<file path="config.mk">
export PLATFORM = ihp-sg13g2
export DESIGN_NAME = pcs_tx_oset_ctrl_flat
export DESIGN_NICKNAME = d
export VERILOG_FILES = /design/src/rtl/pcs_tx_oset_ctrl_if.sv /design/src/rtl/pcs_tx_oset_ctrl.sv /design/src/flat_wrapper.sv
export SDC_FILE = /design/constraint.sdc
export NUM_CORES = 1
export LEC_CHECK = 0
export BUFFER_PORTS_ARGS = -buffer_cell sg13g2_buf_2
export CAP_MARGIN = 40
export CORE_MARGIN = 20
export CORE_UTILIZATION = 45
export CTS_CLUSTER_SIZE = 7
export DETAILED_ROUTE_END_ITERATION = 6
export GPL_ROUTABILITY_DRIVEN = 0
export GPL_TIMING_DRIVEN = 0
export PLACE_DENSITY_LB_ADDON = 0.08
export SETUP_SLACK_MARGIN = 0.3
export SLEW_MARGIN = 20
export SYNTH_ARGS = -nofsm -noshare
export SYNTH_HDL_FRONTEND = slang
export SYNTH_SLANG_ARGS = --single-unit
export TNS_END_PERCENT = 30
</file>
<file path="constraint.sdc">
create_clock -name GTX_CLK -period 2.24 [get_ports GTX_CLK]
set_input_delay 0.112 -clock GTX_CLK [delete_from_list [all_inputs] [get_ports GTX_CLK]]
set_output_delay 0.112 -clock GTX_CLK [all_outputs]
set_load 0.01 [all_outputs]
</file>
<file path="src/rtl/pcs_tx_oset_ctrl_if.sv">
// pcs_tx_oset_ctrl_if: GMII transmit inputs and encoder-side ordered-set outputs of the PCS TX controller
interface pcs_tx_oset_ctrl_if;
    logic [2:0] xmit;
    logic [7:0] TXD;
    logic       TX_EN;
    logic       TX_ER;
    logic       receiving;
    logic [2:0] tx_o_set;
    logic [7:0] tx_data;
    logic       tx_even;
    logic       transmitting;
    logic       COL;
    modport master (
        output xmit, TXD, TX_EN, TX_ER, receiving,
        input  tx_o_set, tx_data, tx_even, transmitting, COL
    );
    modport slave (
        input  xmit, TXD, TX_EN, TX_ER, receiving,
        output tx_o_set, tx_data, tx_even, transmitting, COL
    );
endinterface

</file>
<file path="src/rtl/pcs_tx_oset_ctrl.sv">
// pcs_tx_oset_ctrl: 1000BASE-X PCS transmit ordered-set selector; frames GMII data into /S/ /D/ /T/ /R/
// sequences, keeps /I/ and /C/ pairs aligned to even code-group positions and aborts frames on xmit changes.
module pcs_tx_oset_ctrl (
    input logic               GTX_CLK,
    input logic               mr_main_reset,
    pcs_tx_oset_ctrl_if.slave bus
);
    typedef enum logic [2:0] {
        TX_TEST_XMIT, XMIT_DATA, TX_DATA, END_T, EXTEND, EPD2, EPD3, ABORT_ALIGN
    } state_t;

    localparam logic [2:0] OS_I = 3'd0, OS_S = 3'd1, OS_D = 3'd2, OS_T = 3'd3,
                           OS_R = 3'd4, OS_V = 3'd5, OS_C = 3'd6;

    state_t     state_q, state_d;
    logic [2:0] oset_q, oset_d;
    logic [7:0] data_q, data_d;
    logic       even_q, trans_q, trans_d;
    logic       is_data, pos_even, ext_ok;
    logic [2:0] idle_os;

    assign is_data  = bus.xmit == 3'b010;
    assign pos_even = ~even_q;  // the code-group produced at this edge lands on an even position
    assign ext_ok   = bus.TX_ER && bus.TXD == 8'h0F;
    assign idle_os  = bus.xmit == 3'b100 ? OS_C : OS_I;

    always_comb begin
        state_d = state_q;
        oset_d  = OS_I;
        trans_d = 1'b0;
        case (state_q)
            TX_TEST_XMIT: begin
                oset_d = pos_even ? idle_os : oset_q;
                if (is_data && !bus.TX_EN && !bus.TX_ER && pos_even) state_d = XMIT_DATA;
            end
            XMIT_DATA: begin
                if (pos_even && !is_data) begin
                    oset_d  = idle_os;
                    state_d = TX_TEST_XMIT;
                end else if (pos_even && bus.TX_EN && !bus.TX_ER) begin
                    oset_d  = OS_S;
                    trans_d = 1'b1;
                    state_d = TX_DATA;
                end
            end
            TX_DATA: begin
                trans_d = 1'b1;
                oset_d  = !bus.TX_EN ? OS_T : bus.TX_ER ? OS_V : OS_D;
                if (!bus.TX_EN) state_d = END_T;
            end
            END_T: begin
                oset_d  = OS_R;
                state_d = ext_ok ? EXTEND : EPD2;
            end
            EXTEND: begin
                oset_d = bus.TX_ER && !ext_ok ? OS_V : OS_R;
                if (!bus.TX_ER) state_d = EPD2;
            end
            EPD2: begin
                oset_d  = OS_R;
                state_d = pos_even ? EPD3 : XMIT_DATA;
            end
            EPD3: begin
                oset_d  = OS_R;
                state_d = XMIT_DATA;
            end
            ABORT_ALIGN: begin
                oset_d  = idle_os;
                state_d = TX_TEST_XMIT;
            end
            default: state_d = TX_TEST_XMIT;
        endcase
        if (!is_data && state_q inside {TX_DATA, END_T, EXTEND, EPD2, EPD3}) begin
            trans_d = 1'b0;
            oset_d  = pos_even ? idle_os : OS_V;
            state_d = pos_even ? TX_TEST_XMIT : ABORT_ALIGN;
        end
        data_d = oset_d == OS_D ? bus.TXD : 8'h00;
    end

    always_ff @(posedge GTX_CLK) begin
        if (mr_main_reset) begin
            state_q <= TX_TEST_XMIT;
            oset_q  <= OS_I;
            data_q  <= 8'h00;
            even_q  <= 1'b1;
            trans_q <= 1'b0;
        end else begin
            state_q <= state_d;
            oset_q  <= oset_d;
            data_q  <= data_d;
            even_q  <= ~even_q;
            trans_q <= trans_d;
        end
    end

    assign bus.tx_o_set     = oset_q;
    assign bus.tx_data      = data_q;
    assign bus.tx_even      = even_q;
    assign bus.transmitting = trans_q;
    assign bus.COL          = trans_q & bus.receiving;
endmodule

</file>
<file path="src/flat_wrapper.sv">
// flat-port wrapper written by rule: the top's interface ports become plain ports
module pcs_tx_oset_ctrl_flat 
  (GTX_CLK, mr_main_reset, bus_xmit, bus_TXD, bus_TX_EN, bus_TX_ER, bus_receiving, bus_tx_o_set, bus_tx_data, bus_tx_even, bus_transmitting, bus_COL);
  pcs_tx_oset_ctrl_if bus_i ();
  input logic GTX_CLK;
  input logic mr_main_reset;
  input wire logic [$bits(bus_i.xmit)-1:0] bus_xmit;
  input wire logic [$bits(bus_i.TXD)-1:0] bus_TXD;
  input wire logic [$bits(bus_i.TX_EN)-1:0] bus_TX_EN;
  input wire logic [$bits(bus_i.TX_ER)-1:0] bus_TX_ER;
  input wire logic [$bits(bus_i.receiving)-1:0] bus_receiving;
  output wire logic [$bits(bus_i.tx_o_set)-1:0] bus_tx_o_set;
  output wire logic [$bits(bus_i.tx_data)-1:0] bus_tx_data;
  output wire logic [$bits(bus_i.tx_even)-1:0] bus_tx_even;
  output wire logic [$bits(bus_i.transmitting)-1:0] bus_transmitting;
  output wire logic [$bits(bus_i.COL)-1:0] bus_COL;
  assign bus_i.xmit = bus_xmit;
  assign bus_i.TXD = bus_TXD;
  assign bus_i.TX_EN = bus_TX_EN;
  assign bus_i.TX_ER = bus_TX_ER;
  assign bus_i.receiving = bus_receiving;
  assign bus_tx_o_set = bus_i.tx_o_set;
  assign bus_tx_data = bus_i.tx_data;
  assign bus_tx_even = bus_i.tx_even;
  assign bus_transmitting = bus_i.transmitting;
  assign bus_COL = bus_i.COL;
  pcs_tx_oset_ctrl u_core (.GTX_CLK(GTX_CLK), .mr_main_reset(mr_main_reset), .bus(bus_i));
endmodule
</file>
==> results.json, run 1 <==
{
  "coreArea_um2": 3860,
  "cp_cell_sequence": "buf_8, buf_1, nor3_1, and2_1, a221oi_1, nand4_1, buf_2, a221oi_1",
  "yosysWarnings": 1,
  "die_w_um": 104,
  "ioPinCount": 30,
  "dpl-instance-area_um2": 2280,
  "worst-path-stages": 8,
  "final_common_cell": "buf_2",
  "design.die.area_um2": 10900,
  "n_fill_cell": 232,
  "drv_cap": 0,
  "critical_path.max_stage_delay_ns": 0.22,
  "numCtsBuffers": 5,
  "root_buffer": "buf_2",
  "finalSetupTns_ns": 0,
  "die_h_um": 104,
  "required_ns": 2.28,
  "drtIter0Drc": 34,
  "worstHoldPathType": "input port to register",
  "fmax_mhz": 648,
  "rsz0062_at_grt": "no",
  "crit_path_frequent_cell": "a221oi_1",
  "ant_nets": 0,
  "fin_crit_sh_pct": 68.8,
  "slew_viol_final": 0,
  "period_minus_slack_ns": 1.54,
  "nets": 200,
  "antenna_found_initial": 0,
  "rows": 16,
  "final_cell_mix": "buf_2, dfrbpq_1, tiehi, inv_1",
  "worstPathArrival_ns": 1.59,
  "clk_latency_ns": 0.19,
  "antenna_cells": 0,
  "grt_max_degree": 9,
  "power_density_nw_per_um2": 239,
  "clk_pin_slew_worst_paths_ns": 0.05,
  "cts_tree": "done",
  "finalInstanceArea_um2": 2320,
  "synthToLayoutAreaGrowth_pct": 25.1,
  "crit_family": "simple AND/OR/NAND/NOR gates",
  "r2r_slack_ns": 0.70,
  "worst-path-buf-inv": 3,
  "initial_core_util_pct": 48.1,
  "syn_inst": 126,
  "r2r_cells": 8,
  "vias_per_cell": 5.42,
  "drtPass1Iterations": 4,
  "drc": 0,
  "taps": 0,
  "final_hold_viol_count": 0,
  "hold_path_depth": 3,
  "synth_area_per_cell_um2": 14.7,
  "cts_buffer_depth": 2,
  "status": "finished clean",
  "finalSetupViolations": 0,
  "ir_drop_uv": 3800,
  "drv_fanout": 0,
  "worstSetupStartpointType": "register",
  "yosysUniqueCellTypes": 25,
  "postCtsSetupRepairBufs": 0,
  "p_leak_nw": 103,
  "power_uw": 556,
  "drive_gt1_share_pct": 22.0,
  "clock_sinks": 16,
  "synth_area_um2": 1860,
  "synth_seq_area_share_pct": 42.2,
  "first_global_vias": 1032,
  "cts_hold_buf": 0,
  "overflow": 0,
  "critPathMaxFanout": 8,
  "grt_pass1_wl_mm": 6.26,
  "criticalPathCategory": "register to register",
  "ys_ff_latch": 16,
  "vias": 987,
  "critPathCaptureType": "register",
  "wirelength_mm": 3.93,
  "slowest_stage": "a221oi_1",
  "tightestPinTransition_ns": 0.450,
  "dp_hpwl_mm": 3.29,
  "relSlewSlack_pct": 82.1,
  "cts-htree-levels": 2,
  "routedWlPerCell_um": 21.6,
  "grt_util_all_layers_pct": 5.42,
  "io_buffers": 28,
  "cts_resized": 0,
  "fin_skew_ns": 0.00737
}
worst register-to-register path: stages (launching register included):
cell      delay, ns
dfrbpq_1       0.21
buf_8          0.09
buf_1          0.15
nor3_1         0.12
and2_1         0.12
a221oi_1       0.22
nand4_1        0.18
buf_2          0.15
a221oi_1       0.17
kinds of logic after synthesis:
family	after synthesis	synth area share (%)
simple gates	55	28.8
flops	16	42.2
other cells	1	0.391
buf+inv	22	8.89
compound gates	32	19.7
cell usage after synthesis (all sizes together):
cell type / count / area, µm²
nand3: 5 / 45.4
nand3b: 3 / 38.1
o21ai: 7 / 63.5
inv: 13 / 70.8
dfrbpq: 16 / 784
nor3: 4 / 36.3
nor2b: 2 / 18.1
or3: 3 / 38.1
tiehi: 1 / 7.26
or2: 1 / 9.07
and3: 4 / 50.8
a221oi: 12 / 174
a21oi: 10 / 90.7
a21o: 3 / 38.1
buf: 9 / 94.3
nand2b: 6 / 54.4
nor4: 4 / 43.5
nand2: 5 / 36.3
nor2: 7 / 58.1
and2: 7 / 63.5
nand4: 4 / 43.5
layout make-up:
class / count / area, µm² / share of cell area, %
multi-input combinational: 87 / 902 / 38.8
buffer: 9 / 94.3 / 4.06
sequential: 16 / 784 / 33.7
tie: 16 / 116 / 5.00
clock buffer: 5 / 45.4 / 1.95
inverter: 13 / 70.8 / 3.04
timing repair buffer: 36 / 312 / 13.4
per-stage QoR:
stage               cells  setup slack, ns  utilization [%]  hold slack (ns)
floorplan             141             1.13                -            0.195
global placement      169            0.887             57.5            0.265
detailed placement    177            0.708             59.0            0.271
CTS                   182            0.700             60.2           0.0629
global route          182            0.553             60.2           0.0472
finish                182            0.698             60.2           0.0694
routing by layer:
| layer | GRT usage, % | routed length (µm) |
|---|---|---|
| Metal3 | 7.80 | 1520 |
| Metal5 | 0 | 0 |
| Metal4 | 0 | 90 |
| Metal2 | 14.8 | 2320 |
flip-flops by register name (all words and copies together) (netlist names):
| signal | cells |
|---|---|
| u_core.bus.tx_data | 8 |
| u_core.bus.tx_o_set | 3 |
| u_core.bus.transmitting | 1 |
| u_core.bus.tx_even | 1 |
| u_core.state_q | 3 |
power breakdown:
group	total (mW)	switching (mW)	internal, mW
registers	0.394	0.00202	0.392
logic	0.0574	0.0331	0.0243
clock network	0.104	0.0596	0.0440
total	0.556	0.0947	0.461
final timing paths:
path,to,startpoint
min,u_core.bus.tx_data[1],bus_TXD[1]
min reg2reg,u_core.bus.tx_o_set[2],u_core.bus.tx_o_set[2]
max reg2reg,u_core.bus.tx_data[2],u_core.state_q[0]
max,u_core.bus.tx_data[2],u_core.state_q[0]
No activity file was read; power rests on OpenSTA's default activity.
==> run 2, diff against run 1 <==
Settings changed: ABC_AREA set to 1.
Clock period 2.24 ns to 1.3 ns, I/O delays scaled along.
==> run 2 against run 1 <==
Critical endpoint is now u_core.bus.tx_data[4]. Critical path depth increased by 4. Non-clock buffer count unchanged. Maximum frequency is 21% higher.
==> results.json, run 2 <==
{
  "first_global_vias": 996,
  "drc": 0,
  "power_density_nw_per_um2": 752,
  "design.die.area_um2": 10700,
  "vias": 1014,
  "routedWlPerCell_um": 18.9,
  "die_h_um": 104,
  "cts_buffer_depth": 2,
  "tightestPinTransition_ns": 0.324,
  "grt_max_degree": 9,
  "required_ns": 1.36,
  "cts_tree": "done",
  "pwr-share-seq_pct": 45.1,
  "critPathCaptureType": "register",
  "regArea_um2": 791,
  "antenna_cells": 0,
  "syn_inst": 139,
  "fmax_mhz": 784,
  "swShare_pct": 34.5,
  "yosys.area.top_type_share_pct": 43.2,
  "ioPinCount": 30,
  "clk_latency_ns": 0.19,
  "p_leak_nw": 93.2,
  "nets": 221,
  "wirelength_mm": 3.90,
  "yosysUniqueCellTypes": 24,
  "clkPwrFrac_pct": 11.1,
  "synth_seq_area_share_pct": 43.2,
  "io_buffers": 29,
  "synth_area_leaders": "dfrbpq_1, nand2_1, inv_1",
  "finalInstanceArea_um2": 2530,
  "root_buffer": "buf_2",
  "whs_ns": 0.0201,
  "criticalPathCategory": "register to register",
  "p_int_mw": 1.25,
  "final_cell_mix": "buf_2, nand2_1, inv_1, tiehi, buf_1",
  "rows": 16,
  "coreArea_um2": 3830,
  "rsz0062_at_grt": "yes",
  "ys_top_cells_by_count": "nand2_1, inv_1, dfrbpq_1",
  "dpl-instance-area_um2": 2210,
  "yosysMostFrequentCell": "nand2_1",
  "cts-htree-levels": 2,
  "taps": 0,
  "final_common_cell": "buf_2",
  "finalSetupTns_ns": 0,
  "ys_ff_latch": 16,
  "yosysWarnings": 1,
  "grt_util_all_layers_pct": 5.47,
  "fin_crit_sh_pct": 98.1,
  "slew_viol_final": 0,
  "combPwrFrac_pct": 43.9,
  "vias_per_cell": 4.92,
  "synthFlopType": "dfrbpq_1",
  "synth_area_per_cell_um2": 13.1,
  "grt_pass1_wl_mm": 6.34,
  "ant_nets": 0,
  "drtPass1Iterations": 4,
  "drv_cap": 0,
  "drv_fanout": 0,
  "critPathMaxFanout": 8,
  "worstSetupStartpointType": "register",
  "ir_drop_uv": 8580,
  "relSlewSlack_pct": 87.1,
  "status": "finished clean",
  "synth_area_leader_cell": "dfrbpq_1",
  "finalSetupViolations": 0,
  "fin_cells": 206,
  "drtIter0Drc": 63,
  "multiInputGateArea_um2": 900,
  "drive_gt1_share_pct": 35.0,
  "initial_core_util_pct": 47.4,
  "synthToLayoutAreaGrowth_pct": 39.6,
  "dp_hpwl_mm": 2.93,
  "fin_skew_ns": 0.00898,
  "largest_reg_flops": 8,
  "antenna_found_initial": 0,
  "synth_area_um2": 1820,
  "clk_pin_slew_worst_paths_ns": 0.05,
  "worstHoldPathType": "input port to register",
  "clock_sinks": 16,
  "power_mw": 1.91,
  "worstPathArrival_ns": 1.33,
  "period_minus_slack_ns": 1.28,
  "overflow": 0,
  "numCtsBuffers": 5,
  "n_fill_cell": 211,
  "die_w_um": 104,
  "placed_cells": 185,
  "switchingPower_uw": 657,
  "final_hold_viol_count": 0
}
[run 2: cell types whose count changed after synthesis, sizes merged, moves of 6 or more]
cell and change:
nor3 +10, buf -8, inv +14, nand2 +31, and2 -6, a221oi -12
[run 2: cell type report]
| cell class | instances | area share [%] |
|---|---|---|
| Timing Repair Buffer | 44 | 17.8 |
| Clock buffer | 8 | 2.65 |
| Sequential cell | 16 | 31.2 |
| Multi-Input combinational cell | 94 | 35.5 |
| Inverter | 27 | 7.37 |
| Buffer | 1 | 0.931 |
| Tie cell | 16 | 4.58 |
[run 2: layer usage]
layer	routed length [µm]	vias up	part of all wire [%]	global-route usage (%)
Metal4	151	0	3.9	0
Metal5	0	-	0	0
Metal2	2330	420	60	15.9
Metal3	1420	26	36	7.20
Metal1	-	568	-	-
[run 2: worst max-delay path, stage by stage, from the launching register on]
cell      delay (ns)
dfrbpq_2        0.20
buf_8           0.07
buf_16          0.06
inv_8           0.02
nand3_1         0.08
nor2_1          0.06
nor2_2          0.08
buf_1           0.09
nand3_1         0.10
a21oi_2         0.11
nand2_2         0.07
buf_8           0.10
nor3_2          0.10
[run 2: path summary, 6_finish.rpt]
kind / startpoint / to / slack [ns] / depth (start not counted)
setup reg to reg: u_core.bus.tx_even / u_core.bus.tx_data[4] / 0.02 / 12
hold / removal: mr_main_reset / u_core.bus.tx_o_set[2] / 0.02 / 2
hold reg to reg: u_core.state_q[0] / u_core.state_q[0] / 0.42 / 4
setup / recovery: u_core.bus.tx_even / u_core.bus.tx_data[4] / 0.02 / 12
[run 2: stage by stage]
step           setup slack, ns  util, %
2_1_floorplan            0.280        -
3_5_place_dp            -0.105     57.6
4_1_cts                 0.0936     65.2
5_1_grt                -0.0335     66.1
3_3_place_gp             0.103     57.2
6_report                0.0245     66.1
[run 2: power groups by stage]
stage / registers (mW) / clock network [mW] / logic, mW
global route: 0.866 / 0.240 / 0.921
floorplan: 0.871 / 0 / 0.429
detailed placement: 0.866 / 0 / 0.618
global placement: 0.864 / 0 / 0.601
finish: 0.859 / 0.211 / 0.836
CTS: 0.859 / 0.220 / 0.785
[run 2: cells by family after synthesis]
logic type / Yosys count / synth area share [%]
DFF: 16 / 43.2
AOI/OAI and AO/OA: 15 / 8.49
buffers and inverters: 28 / 10.9
other: 1 / 0.400
and+or+nand+nor: 79 / 37.1
[run 2: what timing repair did]
action / CTS / global route
pin swaps: 9 / 8
gates cloned: 0 / 0
hold endpoints to repair: 0 / 0
setup buffers: 10 / 3
endpoints found under the setup margin: 14 / 15
hold buffers: 0 / 0
gates resized for setup: 20 / 3
==> run 3, diff against run 2 <==
Settings changed: CELL_PAD_IN_SITES_DETAIL_PLACEMENT set to 0, CELL_PAD_IN_SITES_GLOBAL_PLACEMENT set to 2, CORE_UTILIZATION 45 to 28.
==> run 3 against run 2 <==
Register-to-register slack better by 0.09 ns. Clock power up 35%. Maximum frequency up 7.3%. Flip-flop and latch count unchanged. Via count up 5.2%. Sequential power down 0.6%. Setup slack better by 0.087 ns. Largest cell class unchanged. First-iteration DRC count down 38%. Cell count up 11%.
==> results.json, run 3 (synthesized netlist as in run 2, its figures left out) <==
{
  "initial_core_util_pct": 30.0,
  "vias": 1067,
  "drv_fanout": 0,
  "design.die.area_um2": 14500,
  "swShare_pct": 32.8,
  "nets": 243,
  "crit_family": "simple AND/OR/NAND/NOR gates",
  "clk_pin_slew_worst_paths_ns": 0.04,
  "vias_per_cell": 4.68,
  "r2r_cells": 13,
  "coreArea_um2": 6060,
  "ir_drop_uv": 6750,
  "ioPinCount": 30,
  "grt_util_all_layers_pct": 4.08,
  "power_mw": 2.05,
  "io_buffers": 29,
  "drc": 0,
  "criticalPathCategory": "register to register",
  "finalSetupTns_ns": 0,
  "power_density_nw_per_um2": 752,
  "n_fill_cell": 406,
  "grt_pass1_wl_mm": 6.45,
  "fin_skew_ns": 0.00528,
  "overflow": 0,
  "multiInputGateArea_um2": 907,
  "wirelength_mm": 4.11,
  "ant_nets": 0,
  "worst-path-buf-inv": 6,
  "final_cell_mix": "buf_1, nand2_1, buf_2, inv_1, tiehi",
  "drtIter0Drc": 39,
  "worst-path-stages": 13,
  "numCtsBuffers": 5,
  "relSlewSlack_pct": 87.3,
  "grt_max_degree": 9,
  "antenna_found_initial": 0,
  "rows": 20,
  "antenna_cells": 0,
  "final_hold_viol_count": 0,
  "period_minus_slack_ns": 1.19,
  "switchingPower_uw": 672,
  "routedWlPerCell_um": 18.0,
  "critical_path.max_stage_delay_ns": 0.24,
  "required_ns": 1.38,
  "slowest_stage": "dfrbpq_2",
  "cts_buffer_depth": 2,
  "finalSetupViolations": 0,
  "cts-htree-levels": 2,
  "clkPwrFrac_pct": 13.9,
  "status": "finished clean",
  "clk_latency_ns": 0.19,
  "critPathCaptureType": "register",
  "regArea_um2": 791,
  "pwr-share-seq_pct": 41.7,
  "tightestPinTransition_ns": 0.318,
  "fmax_mhz": 841,
  "fin_crit_sh_pct": 91.4,
  "slew_viol_final": 0,
  "clock_sinks": 16,
  "p_int_mw": 1.37,
  "dp_hpwl_mm": 3.11,
  "root_buffer": "buf_4",
  "critPathMaxFanout": 8,
  "taps": 0,
  "drv_cap": 0,
  "combPwrFrac_pct": 44.4,
  "hold_path_depth": 2,
  "worstHoldPathType": "input port to register",
  "largest_reg_flops": 8,
  "first_global_vias": 1078,
  "die_w_um": 121,
  "dp_slack_ns": -0.124,
  "drive_gt1_share_pct": 31.6,
  "worstSetupStartpointType": "register",
  "synthToLayoutAreaGrowth_pct": 49.9,
  "worstPathArrival_ns": 1.26,
  "final_common_cell": "buf_1",
  "die_h_um": 121,
  "setup_slack_ns": 0.111,
  "p_leak_nw": 217,
  "cts_tree": "done",
  "rsz0062_at_grt": "yes",
  "drtPass1Iterations": 4,
  "r2r_slack_ns": 0.11,
  "cp_cell_sequence": "inv_8, buf_1, nor3_2, inv_1, nor2_2, nor2_2, nand3_1, nand2_1, nand2_2, nand2_2, buf_8, buf_1, inv_1"
}
-- run 3: changes by cell type in the layout (fill, tap and decap cells not counted) --
cell    before  now
buf_4        1    5
nor3_1       4    5
nor2_2       2    3
buf_2       34   29
nor4_2       0    1
nor3_2      10    9
nor4_1       1    0
buf_1       14   37
nor2_1      10    9
-- run 3: stage by stage --
step	utilization [%]	cell area, µm²	hold WS [ns]	std cells
floorplan	-	1930	0.118	154
global placement	36.2	2190	0.223	183
detailed placement	36.4	2210	0.226	185
CTS	43.5	2630	0.0262	219
global route	44.9	2720	0.0254	228
finish	44.9	2720	0.0268	228
-- run 3: routing by layer --
layer   track usage [%]  wire (µm)  vias to the layer above
Metal4                0        116                        0
Metal3             6.30       1730                       26
Metal2             10.6       2260                      428
Metal5                0          0                        -
Metal1                -          -                      613
-- run 3: worst paths after layout --
kind,startpoint,end
hold / removal,mr_main_reset,u_core.state_q[2]
setup reg to reg,u_core.state_q[0],u_core.bus.tx_o_set[1]
hold reg to reg,u_core.bus.tx_even,u_core.bus.tx_even
setup / recovery,u_core.state_q[0],u_core.bus.tx_o_set[1]
-- run 3: power by group through the flow --
stage	clock network [mW]	registers, mW	logic [mW]
2_1_floorplan	0	0.871	0.429
3_3_place_gp	0	0.863	0.627
3_5_place_dp	0	0.864	0.627
4_1_cts	0.299	0.853	0.871
5_1_grt	0.318	0.861	0.996
6_report	0.285	0.854	0.908
-- run 3: timing repair --
action | 4_1_cts | 5_1_grt
resized for setup | 21 | 3
pin swaps | 10 | 5
setup buffers | 26 | 9
gates cloned | 0 | 0
hold buffers | 0 | 0
endpoints found under the setup margin | 14 | 15
-- run 3: final cells by class --
class                           instances  share of cell area, %
Inverter                               27                   6.87
Multi-Input combinational cell         94                   33.3
Tie cell                               16                   4.27
Timing Repair Buffer                   66                   22.1
Buffer                                  1                  0.867
Sequential cell                        16                   29.1
Clock buffer                            8                   3.47
